### src/rtl/im_iw.sv
// Memory-stage controller and MEM/WB pipeline register: issues word loads/stores on a req/ack port,
// stalls upstream while busy, then presents the writeback bundle. Optional abort via `MEM_TIMEOUT_EN.
module im_iw #(
    parameter int unsigned TIMEOUT = 16
) (
    input  logic        clk,
    input  logic        reset,
    input  logic        MemtoRegM,
    input  logic        MemWriteM,
    input  logic        RegWriteM,
    input  logic [31:0] AOE,
    input  logic [31:0] WDE,
    input  logic [4:0]  WAE,
    input  logic [31:0] PCE,
    output logic        stallM,
    output logic        mem_req,
    output logic        mem_we,
    output logic [31:0] mem_addr,
    output logic [31:0] mem_wdata,
    input  logic [31:0] mem_rdata,
    input  logic        mem_ack,
    output logic        MemtoRegW,
    output logic        RegWriteW,
    output logic [31:0] AOW,
    output logic [31:0] RDW,
    output logic [4:0]  WAW,
    output logic [31:0] PCW,
    output logic        mem_err
);

    typedef enum logic [1:0] {IDLE, BUSY, DONE} state_t;

    if (TIMEOUT < 2 || TIMEOUT > 255) begin : g_bad_timeout
        $error("im_iw: TIMEOUT must be in 2..255");
    end

    state_t      state;
    logic        memop;
    logic        hold_load;
    logic        hold_regwrite;
    logic [31:0] hold_ao;
    logic [31:0] hold_pc;
    logic [4:0]  hold_wa;

    assign memop = MemtoRegM | MemWriteM;

    // Depends only on state and the M-stage op, never on mem_ack.
    assign stallM = (state == BUSY) || ((state == IDLE) && memop);

`ifdef MEM_TIMEOUT_EN
    localparam logic [7:0] WAIT_LIMIT = 8'(TIMEOUT - 1);
    logic [7:0] wait_cnt;
`else
    assign mem_err = 1'b0;
`endif

    always_ff @(posedge clk) begin
        if (reset) begin
            state         <= IDLE;
            mem_req       <= 1'b0;
            mem_we        <= 1'b0;
            mem_addr      <= 32'h0;
            mem_wdata     <= 32'h0;
            MemtoRegW     <= 1'b0;
            RegWriteW     <= 1'b0;
            AOW           <= 32'h0;
            RDW           <= 32'h0;
            WAW           <= 5'd0;
            PCW           <= 32'h0;
            hold_load     <= 1'b0;
            hold_regwrite <= 1'b0;
            hold_ao       <= 32'h0;
            hold_pc       <= 32'h0;
            hold_wa       <= 5'd0;
`ifdef MEM_TIMEOUT_EN
            wait_cnt      <= 8'd0;
            mem_err       <= 1'b0;
`endif
        end else begin
            // Bubble unless a branch below retires an instruction.
            MemtoRegW <= 1'b0;
            RegWriteW <= 1'b0;
`ifdef MEM_TIMEOUT_EN
            mem_err   <= 1'b0;
`endif
            case (state)
                IDLE: begin
                    if (memop) begin
                        hold_load     <= MemtoRegM;
                        hold_regwrite <= RegWriteM;
                        hold_ao       <= AOE;
                        hold_pc       <= PCE;
                        hold_wa       <= WAE;
                        mem_req       <= 1'b1;
                        mem_we        <= MemWriteM;
                        mem_addr      <= {AOE[31:2], 2'b00};
                        mem_wdata     <= WDE;
`ifdef MEM_TIMEOUT_EN
                        wait_cnt      <= 8'd0;
`endif
                        state         <= BUSY;
                    end else begin
                        MemtoRegW <= MemtoRegM;
                        RegWriteW <= RegWriteM && (WAE != 5'd0);
                        AOW       <= AOE;
                        RDW       <= 32'h0;
                        WAW       <= WAE;
                        PCW       <= PCE;
                    end
                end
                BUSY: begin
                    if (mem_ack) begin
                        mem_req   <= 1'b0;
                        MemtoRegW <= hold_load;
                        RegWriteW <= hold_regwrite && (hold_wa != 5'd0);
                        AOW       <= hold_ao;
                        RDW       <= hold_load ? mem_rdata : 32'h0;
                        WAW       <= hold_wa;
                        PCW       <= hold_pc;
                        state     <= DONE;
                    end
`ifdef MEM_TIMEOUT_EN
                    else if (wait_cnt == WAIT_LIMIT) begin
                        mem_req <= 1'b0;
                        mem_err <= 1'b1;
                        state   <= DONE;
                    end else begin
                        wait_cnt <= wait_cnt + 8'd1;
                    end
`endif
                end
                DONE: begin
                    // The completed op is still on the M inputs; skip it.
                    state <= IDLE;
                end
                default: begin
                    state <= IDLE;
                end
            endcase
        end
    end

endmodule

### config.mk
export PLATFORM = ihp-sg13g2
export DESIGN_NAME = im_iw
export DESIGN_NICKNAME = d
export VERILOG_FILES = /design/src/rtl/im_iw.sv
export SDC_FILE = /design/constraint.sdc
export NUM_CORES = 1
export LEC_CHECK = 0
export ABC_AREA = 1
export CORE_ASPECT_RATIO = 0.9
export CORE_MARGIN = 20
export CORE_UTILIZATION = 66
export DETAILED_ROUTE_END_ITERATION = 10
export DONT_BUFFER_PORTS = 1
export GPL_ROUTABILITY_DRIVEN = 0
export HOLD_SLACK_MARGIN = 0.08
export MAX_ROUTING_LAYER = Metal4
export PLACE_DENSITY = 0.92
export SLEW_MARGIN = 25
export SYNTH_ARGS = -nofsm -noshare
export SYNTH_HDL_FRONTEND = slang
export SYNTH_SLANG_ARGS = --single-unit
### constraint.sdc
create_clock -name clk -period 2.35 [get_ports clk]
set_input_delay 0.235 -clock clk [delete_from_list [all_inputs] [get_ports clk]]
set_output_delay 0.235 -clock clk [all_outputs]
set_load 0.1 [all_outputs]
### ihp-sg13g2_excerpts/config.mk
# From ihp-sg13g2/config.mk (excerpt)
# A value set with ?= is a default, which the design's own settings replace.
export DONT_USE_CELLS += \
sg13g2_lgcp_1 \
sg13g2_sighold \
sg13g2_slgcp_1 \
sg13g2_dfrbp_2
export IO_PLACER_V ?= Metal2
export IO_PLACER_H ?= Metal3
export CORE_MARGIN ?= 17.5
export PLACE_DENSITY ?= 0.65
export MIN_ROUTING_LAYER    ?= Metal2
export MAX_ROUTING_LAYER    ?= Metal5
### ihp-sg13g2_excerpts/tech.lef
# From ihp-sg13g2/lef/sg13g2_tech.lef (excerpt)
LAYER Metal1
  TYPE ROUTING ;
  DIRECTION HORIZONTAL ;
  PITCH 0.42 ;
  WIDTH 0.16 ;
END Metal1
LAYER Metal2
  TYPE ROUTING ;
  DIRECTION VERTICAL ;
  PITCH 0.48 ;
  WIDTH 0.20 ;
END Metal2
LAYER Metal3
  TYPE ROUTING ;
  DIRECTION HORIZONTAL ;
  PITCH 0.42 ;
  WIDTH 0.20 ;
END Metal3
LAYER Metal4
  TYPE ROUTING ;
  DIRECTION VERTICAL ;
  PITCH 0.48 ;
  WIDTH 0.20 ;
END Metal4
LAYER Metal5
  TYPE ROUTING ;
  DIRECTION HORIZONTAL ;
  PITCH 0.42 ;
  WIDTH 0.20 ;
END Metal5
# From ihp-sg13g2/lef/sg13g2_stdcell.lef (excerpt)
SITE CoreSite
  CLASS CORE ;
  SIZE 0.48 BY 3.78 ;
END CoreSite
### ihp-sg13g2_excerpts/setRC.tcl
# From ihp-sg13g2/setRC.tcl (excerpt)
# Resistance in kohm and capacitance in pF, per um of wire. Final timing uses extracted values instead.
set_layer_rc -layer Metal2 -resistance 2.53519E-03 -capacitance 1.69121E-04
set_layer_rc -layer Metal3 -resistance 1.54329E-03 -capacitance 1.82832E-04
set_layer_rc -layer Metal4 -resistance 6.31424E-04 -capacitance 1.66454E-04
set_layer_rc -layer Metal5 -resistance 6.84051E-04 -capacitance 8.57431E-05
set_wire_rc -signal -resistance 2.07259E-03 -capacitance 1.73072E-04
set_wire_rc -clock -resistance 2.48603E-03 -capacitance 1.44812E-04
### ihp-sg13g2_excerpts/cells.lib
/* Excerpt of the cell library that the flow read, with its values unchanged. It holds, for a
   selection of cell families, the type with the most instances after synthesis of run 1. It also
   covers part of the worst setup path after synthesis of run 1. Some of that path's arcs have their
   delay table, in full. The other tables are samples, cut to their first index points. Everything
   else is left out. */
/* ihp-sg13g2/lib/sg13g2_stdcell_typ_1p20V_25C.lib */
library (sg13g2_stdcell_typ_1p20V_25C) {
  delay_model : table_lookup;
  capacitive_load_unit (1,pf);
  leakage_power_unit : "1pW";
  time_unit : "1ns";
  voltage_unit : "1V";
  input_threshold_pct_fall : 50;
  input_threshold_pct_rise : 50;
  nom_temperature : 25;
  nom_voltage : 1.2;
  output_threshold_pct_fall : 50;
  output_threshold_pct_rise : 50;
  slew_lower_threshold_pct_fall : 20;
  slew_lower_threshold_pct_rise : 20;
  slew_upper_threshold_pct_fall : 80;
  slew_upper_threshold_pct_rise : 80;
  operating_conditions (sg13g2_stdcell_typ_1p20V_25C) {
    process : 1;
    temperature : 25;
    voltage : 1.2;
  }
  lu_table_template (TIMING_DELAY_7x7ds1) {
    variable_1 : input_net_transition;
    variable_2 : total_output_net_capacitance;
  }
  power_lut_template (passive_POWER_7x1ds1) {
    variable_1 : input_transition_time;
  }
  cell (sg13g2_a21oi_1) {
    area : 9.072;
    pin (Y) {
      direction : "output";
      function : "!((A1*A2)+B1)";
      timing () {
        related_pin : "A1";
        timing_sense : negative_unate;
        timing_type : combinational;
        cell_rise (TIMING_DELAY_7x7ds1) {
          index_1 ("0.0186, 0.0966, 0.174, 0.3294, 0.6408, 1.263, 2.5074");
          index_2 ("0.001, 0.0234, 0.039, 0.0648, 0.108, 0.18, 0.3");
          values ( \
            "0.0469102, 0.178703, 0.268736, 0.417645, 0.666346, 1.08112, 1.77306", \
            "0.0726478, 0.211162, 0.301619, 0.450773, 0.700058, 1.11469, 1.80719", \
            "0.0867366, 0.238452, 0.33006, 0.479457, 0.728737, 1.14493, 1.8359", \
            "0.104241, 0.286579, 0.384197, 0.536899, 0.787412, 1.20277, 1.8944", \
            "0.123357, 0.362764, 0.476565, 0.644055, 0.90416, 1.32262, 2.015", \
            "0.142695, 0.469674, 0.613915, 0.814119, 1.10644, 1.5496, 2.25152", \
            "0.167298, 0.610371, 0.806202, 1.06678, 1.42268, 1.93598, 2.69387" \
          );
        }
      }
    }
    pin (A1) {
      direction : "input";
      capacitance : 0.00301392;
    }
    pin (A2) {
      direction : "input";
      capacitance : 0.00304949;
    }
    pin (B1) {
      direction : "input";
      capacitance : 0.00287829;
    }
  }
  cell (sg13g2_dfrbpq_1) {
    area : 48.9888;
    cell_leakage_power : 510.516;
    pin (Q) {
      direction : "output";
      function : "IQ";
    }
    pin (CLK) {
      direction : "input";
      capacitance : 0.00276968;
      internal_power () {
        rise_power (passive_POWER_7x1ds1) {
          index_1 ("0.0186, 0.0966, 0.174");
          values ( \
            "0.0110468, 0.0106605, 0.0106869" \
          );
        }
      }
    }
    pin (D) {
      direction : "input";
      capacitance : 0.00141962;
    }
    pin (RESET_B) {
      direction : "input";
      capacitance : 0.00508666;
    }
    ff (IQ,IQN) {
      clear : "RESET_B'";
      clocked_on : "CLK";
      next_state : "D";
    }
  }
  cell (sg13g2_nand2_1) {
    area : 7.2576;
    cell_leakage_power : 81.2456;
    pin (Y) {
      direction : "output";
      function : "!(A*B)";
    }
    pin (A) {
      direction : "input";
      capacitance : 0.00288593;
    }
    pin (B) {
      direction : "input";
      capacitance : 0.00297812;
    }
  }
  cell (sg13g2_nor2_1) {
    area : 7.2576;
    pin (Y) {
      direction : "output";
      function : "!(A+B)";
      timing () {
        related_pin : "A";
        timing_sense : negative_unate;
        timing_type : combinational;
        cell_fall (TIMING_DELAY_7x7ds1) {
          index_1 ("0.0186, 0.0966, 0.174, 0.3294, 0.6408, 1.263, 2.5074");
          index_2 ("0.001, 0.0234, 0.039, 0.0648, 0.108, 0.18, 0.3");
          values ( \
            "0.025147, 0.0766595, 0.111257, 0.168277, 0.263659, 0.422567, 0.687349", \
            "0.0514367, 0.123247, 0.160424, 0.218452, 0.313842, 0.472716, 0.7375", \
            "0.0665129, 0.158645, 0.202051, 0.265063, 0.362905, 0.521918, 0.786488", \
            "0.0866908, 0.21205, 0.267323, 0.343777, 0.45335, 0.618683, 0.883989", \
            "0.113926, 0.290583, 0.365769, 0.466, 0.602317, 0.793894, 1.07699", \
            "0.148626, 0.400171, 0.507214, 0.64446, 0.829718, 1.07396, 1.41199", \
            "0.191444, 0.541828, 0.697173, 0.897456, 1.15292, 1.49153, 1.93182" \
          );
        }
      }
    }
    pin (A) {
      direction : "input";
      capacitance : 0.00304068;
    }
    pin (B) {
      direction : "input";
      capacitance : 0.00291906;
    }
  }
  cell (sg13g2_o21ai_1) {
    area : 9.072;
    cell_leakage_power : 126.64;
    pin (Y) {
      direction : "output";
      function : "!((A1+A2)*B1)";
    }
    pin (A1) {
      direction : "input";
      capacitance : 0.00337155;
    }
    pin (A2) {
      direction : "input";
      capacitance : 0.0033406;
    }
    pin (B1) {
      direction : "input";
      capacitance : 0.00320963;
    }
  }
}
# After elaboration in Yosys (flattened, before gate mapping)
# Cells that the tools add are included.
# op_classes
n_bitwise,1
n_mux,25
n_reduce_logical,12
eq_ne,4
# op_table
operator,n
32-bit 2-to-1 mux,7
32-bit case mux with 2 select lines,3
5-bit 2-to-1 mux,2
5-bit case mux with 2 select lines,1
5-bit nonzero test,2
1-bit 2-to-1 mux,6
"2-bit != test, second input constant",3
1-bit case mux with 2 select lines,3
3-bit AND reduction,2
2-bit 2-to-1 mux,2
2-bit case mux with 2 select lines,1
2-bit AND reduction,2
1-bit logical AND,3
"2-bit by 1-bit equality test with 1-bit output, second input constant",1
2-bit logical NOT,1
2-bit nonzero test,1
1-bit logical OR,1
1-bit bitwise OR,1
# totals
reg_bits,240
output_inout_bits,171
wordCells,58

# Depth between registers and ports, before layout
# Gate-level depths: netlist of run 1.
# depth
word_depth,4
depth_mapped,10
ltp_nobuf,6

# Least setup slack after synthesis of run 1
# Ideal clock, no wire load.
# synth_path
path_type,input to output
startpoint,input MemWriteM
endpoint,output stallM
slack_ps,1219
t_required_ps,2115
n_path_buf,0
stages,2
arrival_ps,896
cell_sequence,nor2_1 > a21oi_1
# synth_via
elab_chain_cells,3
# synth_rtl
item,line_no,rtl
"start, declared",9,"input logic MemWriteM,"
1-bit bitwise OR,45,assign memop = MemtoRegM | MemWriteM;
1-bit logical AND,48,assign stallM = (state == BUSY) || ((state == IDLE) && memop);
1-bit logical OR,48,
"end, declared",15,"output logic stallM,"
# No other way between the ends.

# Worst setup path in the final report of run 1
# layout_path
startpoint,register state[1]
endpoint,register hold_ao[22]
# layout_via
elab_chain_cells,2
# layout_rtl
item,line_no,rtl
"start, declared",37,state_t state;
"start signal, assigned",59,state <= IDLE;
"start signal, assigned",101,state <= BUSY;
"start signal, assigned",120,state <= DONE;
2-bit logical NOT,86,case (state)
2-bit AND reduction (no source line),n/a,
"end signal, assigned",72,hold_ao <= 32'h0;
"end signal, assigned",91,hold_ao <= AOE;
"end, declared",41,logic [31:0] hold_ao;
# No other way between the ends.
# A chain may end at the register's enable or synchronous reset.

# Use of the excerpt's cells after synthesis of run 1
# synth_cells_by_type
cell,n,total_area_um2
dfrbpq_1,210,10287.6
o21ai_1,203,1841.6
nand2_1,184,1335.4
nor2_1,177,1284.6
a21oi_1,108,979.8
other types (15),416,3505.4
total,1298,19234.5

# Cell delays on the worst setup path before layout of run 1
# Ideal clock, no wire load.
# synth_launch
path_type,input to output
port_arrival_ns,0.2350
# synth_arcs
cell,arc,edge_in_out,input_transition_ns,fanout,load_cap_pF,arc_delay_ns
nor2_1,A -> Y,rise -> fall,0.0000,2,0.0085,0.0345
a21oi_1,A1 -> Y,fall -> rise,0.0331,1,0.1000,0.6265
# synth_capture
arrival_ns,0.8961
t_required_ns,2.1150
slack_ns,1.2189

==> results of run 1 <==
[state kept, by name, indices dropped and copies added, names as in the netlist]
signal / count
AOW: 32
MemtoRegW: 1
PCW: 32
RDW: 32
RegWriteW: 1
WAW: 5
hold_ao: 32
hold_load: 1
hold_pc: 32
hold_regwrite: 1
hold_wa: 5
mem_req: 1
mem_wdata: 32
mem_we: 1
state: 2
[cells in the mapped netlist, types with 2 or more instances]
cell	n	area (sq um)
a21oi_1	108	979.8
buf_1	70	508.0
buf_2	47	426.4
buf_4	12	174.2
buf_8	3	70.76
dfrbpq_1	210	10290
inv_1	170	925.3
inv_2	2	14.52
nand2_1	184	1335
nand2_2	2	21.77
nand3_1	2	18.14
nand3b_1	101	1283
nor2_1	177	1285
nor3_1	2	18.14
o21ai_1	203	1842
[worst max-delay path, delay by kind of cell (launching register included)]
kind                   cells  cell delay [ns]
flip-flops                 1             0.22
AND/OR/NAND/NOR            2             0.46
buffers and inverters      3             0.62
AO/OA/AOI/OAI              2             0.28
[stage by stage]
step	util (%)	instance area (sq um)
floorplan	-	20770
global placement	72.52	20670
detailed placement	72.52	20670
CTS	81.33	23180
global route	81.39	23200
finish	81.39	23200
[worst max-delay path by stage]
| stage | start | to | slack, ns | depth (start not counted) |
|---|---|---|---|---|
| final | state[1]$_SDFFE_PP0P_ | hold_ao[22]$_SDFFE_PP0P_ | 0.63 | 7 |
| after global routing | state[1]$_SDFFE_PP0P_ | hold_ao[22]$_SDFFE_PP0P_ | 0.55 | 7 |
| after CTS | state[1]$_SDFFE_PP0P_ | hold_pc[21]$_SDFFE_PP0P_ | 0.79 | 7 |
| after detailed placement | state[1]$_SDFFE_PP0P_ | hold_pc[24]$_SDFFE_PP0P_ | 0.80 | 7 |
| after global placement | state[1]$_SDFFE_PP0P_ | hold_pc[17]$_SDFFE_PP0P_ | 0.87 | 7 |
| after floorplan | MemWriteM | stallM | 1.22 | 2 |
[metal layers]
layer   GRT usage [%]  share of wire, %  wire [um]
Metal4          1.825               9.5       4857
Metal2          38.96                50      25800
Metal3          20.60                40      20570
Metal5              -                 0          0
[power breakdown]
part / internal, mW / switching, mW
clock: 1.94 / 1.05
sequential: 5.29 / 1.16
combinational: 0.377 / 0.677
[final cells by class]
cell class | count | area [sq um]
Clock buffer | 34 | 1433
Inverter | 173 | 950.7
Fill cell | 965 | 5303
Timing Repair Buffer | 215 | 2177
Multi-Input combinational cell | 781 | 6802
Sequential cell | 210 | 10290
Tie cell | 213 | 1546
[timing repair]
item	CTS	global route
hold buffers	66	1
endpoints found under the hold margin	68	1
setup buffers	0	0
[cells in the final DEF, fill, tap and decap left out]
cell type	instances
dfrbpq_1	210
tiehi	210
o21ai_1	203
nand2_1	184
nor2_1	177
inv_1	170
buf_1	146
a21oi_1	108
nand3b_1	101
dlygate4sd3_1	67
buf_16	29
buf_8	5
tielo	3
nand2_2	2
inv_2	2
nand3_1	2
nor3_1	2
nor2_2	1
inv_4	1
nor2b_1	1
buf_4	1
buf_2	1
[cell families (layout without fill, tap and decap cells)]
group / count (synthesis) / after routing / share of synthesized area [%]
and+or+nand+nor: 470 / 470 / 20.70
other: 2 / 213 / 0.07546
DFF: 210 / 210 / 53.49
AOI/OAI and AO/OA: 311 / 311 / 14.67
buffers and inverters: 305 / 422 / 11.07
==> implementation parameters, run 1 <==
Parameter                              Value

STA
  Hold WS ... roughly 0.092 ns
  Maximum clock rate ... between 0.5 and 0.6 GHz
  Setup ws final ... approximately 0.63 ns
  Post-route setup TNS ... 0 ns
  Clock skew ... 0.006116 ns
  Setup repair after global routing missed its margin ... no
  Max-slew headroom ... between 80% and 90%
  Hold Vio Cnt, Final ... 0
  Pins Over Slew Limit ... 0
  Count of final setup violators ... 0
  Crit path time final ... 1.721 ns
  Final worst path period share ... 73.21%
  Slew at the pin with the worst max-slew slack ... 0.4887 ns
  Pins over their fanout limit ... 0

Die
  Effective utilization at floorplan ... 67.49%
  Well-Tap Cells ... 0
  Site Rows ... 42
  Vertical die dimension ... between 200 and 250 um
  Core region area ... approximately 29000 sq um
  Full die area ... between 40000 and 50000 sq um
  Die Width ... between 200 and 250 um
  I/O pin cnt ... 310

Pwr
  Max IR drop VDD ... 5.190 mV
  Post-layout power ... 10.50 mW
  Total leakage power ... ~520 nW
  Power density of the placed cells ... around 450 nW/um^2

Global route
  GR Overflow Total ... 0
  First-pass GRT wire length ... around 75000 um
  Antenna violations before repair ... 0
  Pin count of the biggest net entering global routing ... 9
  Via count of the first global-routing pass ... between 9000 and 10000
  GRT Overall Usage ... between 20% and 30%

Setup path
  Slowest Stage Delay on Critical Path ... approximately 0.34 ns
  Worst Setup Path Type ... reg2reg
  Reg-to-Reg End ... hold_ao[22]$_SDFFE_PP0P_
  Cell Chain, Critical Path ... nor2_2 -> nand2_1 -> buf_1 -> buf_1 -> buf_1 -> o21ai_1 -> a21oi_1
  Endpoint type of the worst setup path ... register
  Crit path arrival time ... between 1.5 and 2 ns
  CP dominant cell by count ... buf_1
  Sort of element at the start of the critical path ... register
  Logic depth of the worst register-to-register path ... 7
  CP max-delay cell ... nand2_1
  Worst setup slack for register-to-register paths ... approximately 0.63 ns
  Reg-to-reg startpoint ... state[1]$_SDFFE_PP0P_
  Biggest fanout along the worst timing path ... 8
  Required time reported for the critical path endpoint ... about 2.5 ns

Clocking
  Clock-pin slew on the worst setup and hold paths ... roughly 0.03 ns
  Clk sink count ... 210
  Num CTS Buffers ... 32
  Gates resized, CTS repair ... 0
  Clock insertion delay at the later pin of the skew report ... ~0.3 ns
  Clock Tree Buf Depth ... 3
  CTS tree ... done
  H-tree levels ... 2
  Clock tree root buffer cell ... buf_8

Yosys
  Ys Warns ... 1
  Primary flip-flop cell chosen by synthesis mapping ... dfrbpq_1
  Number of synthesized register bits ... 210
  Sequential share of the synthesized area ... a little over half
  Gate Count Post-Synth ... roughly 1300
  Count of cell types in the netlist ... 20
  Cell area after technology mapping ... a little under 20000 sq um
  Mean post-synth cell area ... between 10 and 15 sq um

Layout
  Ratio of cells with drive above 1 in the final layout ... roughly 2.6%
  Non-filler instance count after layout ... approximately 1600
  Area Overhead vs Synth ... 20.60%
  Count of inserted antenna diode cells ... 0
  Number of nets in the layout ... 1765

Route
  Number of antenna-violating nets in the routed design ... 0
  Drt wl/cell ... 31.51 um
  1st-pass router iterations ... 5
  Violation count after the first detailed-routing iteration ... about 900
  Number of vias per cell after detailed routing ... ~6.3
  Wirelength, routed ... around 51000 um
  Post-route DRC ... 0
  Via Count ... a little over 10000

Placed design
  Half-perimeter wire length after detailed placement ... between 30000 and 40000 um
  # port buffers ... 0
  Number of instances in the placed design ... around 1500
  Post-placement worst setup slack ... 0.8012 ns

Worst hold path
  Endpoint of the worst hold path ... hold_pc[22]$_SDFFE_PP0P_
  Path category of the worst min-delay check ... in2reg
  Count of cells along the worst hold path ... 2
  Launch point of the worst hold path ... PCE[22]

Run status
  Result of the run ... complete, no violations

Run
  Number of max-capacitance violations reported ... 0
Power figures use the tool's default switching activity.
==> run 2, diff against run 1 <==
CORE_UTILIZATION = 62   (was 66)
PLACE_DENSITY = 0.88   (was 0.92)
clock period = 1.6 ns   (was 2.35 ns; I/O delays follow)
==> implementation parameters, run 2 (synthesized netlist as in run 1, its figures left out) <==
Parameter                              Value

Setup path
  Sort of element at the start of the critical path ... register
  Required time reported for the critical path endpoint ... 1.78 ns (-0.72 ns)
  CP dominant cell by count ... buf_1
  Reg-to-reg startpoint ... state[1]$_SDFFE_PP0P_
  Slowest Stage Delay on Critical Path ... 0.22 ns (-0.12 ns)
  Worst Setup Path Type ... reg2reg
  Biggest fanout along the worst timing path ... 8 (unchanged)
  Endpoint type of the worst setup path ... register
  Worst setup slack for register-to-register paths ... 0.14 ns (-0.48 ns)
  Logic depth of the worst register-to-register path ... 9 (+2)
  Crit path arrival time ... 1.64 ns (-0.23 ns)
  CP max-delay cell ... dfrbpq_1
  Cell Chain, Critical Path ... inv_2 -> nand3_1 -> buf_1 -> buf_1 -> buf_1 -> buf_1 -> nand3b_1 -> nand2_1 -> nor2_1
  Reg-to-Reg End ... PCW[19]$_SDFFE_PP0P_

Pwr
  Total leakage power ... 537.5 nW (+2.5%)
  Power density of the placed cells ... 624.6 nW/um^2 (+38%)
  Post-layout power ... 15.89 mW (+51%)
  Max IR drop VDD ... 11.69 mV (+130%)

Layout
  Area Overhead vs Synth ... 32.25%
  Top library cells by usage in the layout, fill and taps aside ... 292 x buf_1, 210 x dfrbpq_1, 210 x tiehi
  Final core utilization ... 84.47% (+3.1 points)
  Non-filler instance count after layout ... 1847 (+14%)
  Number of nets in the layout ... 1986 (+13%)
  Final design area excluding fillers ... 25440 sq um (+9.7%)
  Ratio of cells with drive above 1 in the final layout ... 2.707% (+0.12 points)
  Count of inserted antenna diode cells ... 0 (unchanged)
  Most common library cell in the layout ignoring fill and taps ... buf_1

Clocking
  CTS tree ... done
  Clock tree root buffer cell ... buf_8
  Hold buffers post-CTS ... 134 (+100%)
  Clock-pin slew on the worst setup and hold paths ... 0.03 ns (about the same)
  Num CTS Buffers ... 32 (unchanged)
  Clk sink count ... 210 (unchanged)
  H-tree levels ... 2 (unchanged)
  Gates resized, CTS repair ... 0 (unchanged)
  Post-CTS setup repair buffer count ... 0 (unchanged)
  Clock insertion delay at the later pin of the skew report ... 0.30 ns (about the same)
  Clock Tree Buf Depth ... 3 (unchanged)

Global route
  First-pass GRT wire length ... 89700 um (+19%)
  Via count of the first global-routing pass ... 11400 (+19%)
  GR Overflow Total ... 0 (unchanged)
  GRT Overall Usage ... 23.44% (+3.0 points)
  Antenna violations before repair ... 0 (unchanged)
  Pin count of the biggest net entering global routing ... 9 (unchanged)

Route
  1st-pass router iterations ... 4 (-1)
  Via Count ... 11760 (+15%)
  Violation count after the first detailed-routing iteration ... 1199 (+33%)
  Number of antenna-violating nets in the routed design ... 0 (unchanged)
  Drt wl/cell ... 32.79 um (+4.1%)
  Post-route DRC ... 0 (unchanged)
  Wirelength, routed ... 60560 um (+18%)
  Number of vias per cell after detailed routing ... 6.369 (+1.2%)

Die
  Effective utilization at floorplan ... 63.87% (-3.6 points)
  I/O pin cnt ... 310 (unchanged)
  Vertical die dimension ... 207.1 um (+2.5%)
  Site Rows ... 43 (+2.4%)
  Core region area ... 30120 sq um (+5.7%)
  Full die area ... 46730 sq um (+5.2%)
  Well-Tap Cells ... 0 (unchanged)
  Die Width ... 225.7 um (+2.6%)

STA
  Post-route setup TNS ... 0 ns (unchanged)
  Slew at the pin with the worst max-slew slack ... 0.4780 ns (-0.01071 ns)
  Pins over their fanout limit ... 0 (unchanged)
  Final worst path period share ... 90.97% (+18 points)
  Count of final setup violators ... 0 (unchanged)
  Crit path time final ... 1.455 ns (-0.2651 ns)
  Setup repair after global routing missed its margin ... no
  Hold Vio Cnt, Final ... 0 (unchanged)
  Clock skew ... 0.009354 ns (+0.003239 ns)
  Maximum clock rate ... 0.6871 GHz (+18%)
  Max-slew headroom ... 80.94% (+0.43 points)
  Pins Over Slew Limit ... 0 (unchanged)

Worst hold path
  Count of cells along the worst hold path ... 4 (+2)
  Path category of the worst min-delay check ... in2reg
  Endpoint of the worst hold path ... PCW[31]$_SDFFE_PP0P_
  Launch point of the worst hold path ... PCE[31]

Placed design
  Area post-placement ... 21820 sq um (+5.5%)
  Half-perimeter wire length after detailed placement ... 34960 um (+1.4%)
  # port buffers ... 0 (unchanged)
  Number of instances in the placed design ... 1679 (+10%)

Run
  Number of max-capacitance violations reported ... 0 (unchanged)

Run status
  Result of the run ... complete, no violations
run 2: worst max-delay path, delay by kind of cell, from the launching register on:
kind                   cells  cell delay, ns
buffers and inverters      5            0.74
flip-flops                 1            0.22
AND/OR/NAND/NOR            4            0.36
run 2: final cells by class:
cell class,count,area (sq um)
sequential,210,10290
tie,213,1546
multi-input combinational,781,6802
fill,889,4678
inverter,173,950.7
timing repair buffer,436,4418
clock buffer,34,1433
run 2: stage by stage:
step                      setup WS (ns)  hold slack, ns
final                            0.1446         0.08326
after global routing            0.03900         0.08869
after CTS                        0.2616         0.08047
after detailed placement         0.2792          0.2270
after global placement           0.3691          0.2255
after floorplan                  0.5552          0.2612
run 2: metal layers:
metal	part of all wire, %	routed length (um)	vias up	global-route usage (%)
Metal1	-	-	5140	-
Metal2	48	29070	5635	44.17
Metal3	40	24020	988	22.98
Metal4	12	7466	0	3.307
Metal5	0	0	-	-
run 2: how the worst max path moves through the flow:
stage                           from                    to  slack [ns]
2_1_floorplan  state[0]$_SDFFE_PP0P_                stallM        0.56
3_3_place_gp   state[1]$_SDFFE_PP0P_  PCW[17]$_SDFFE_PP0P_        0.37
3_5_place_dp   state[1]$_SDFFE_PP0P_  PCW[20]$_SDFFE_PP0P_        0.28
4_1_cts        state[1]$_SDFFE_PP0P_  PCW[22]$_SDFFE_PP0P_        0.26
5_1_grt        state[1]$_SDFFE_PP0P_  PCW[19]$_SDFFE_PP0P_        0.04
6_report       state[1]$_SDFFE_PP0P_  PCW[19]$_SDFFE_PP0P_        0.14
run 2: power by group:
part	switching, mW	internal (mW)
Sequential	0.452	7.77
Combinational	2.44	0.754
Clock	1.62	2.85
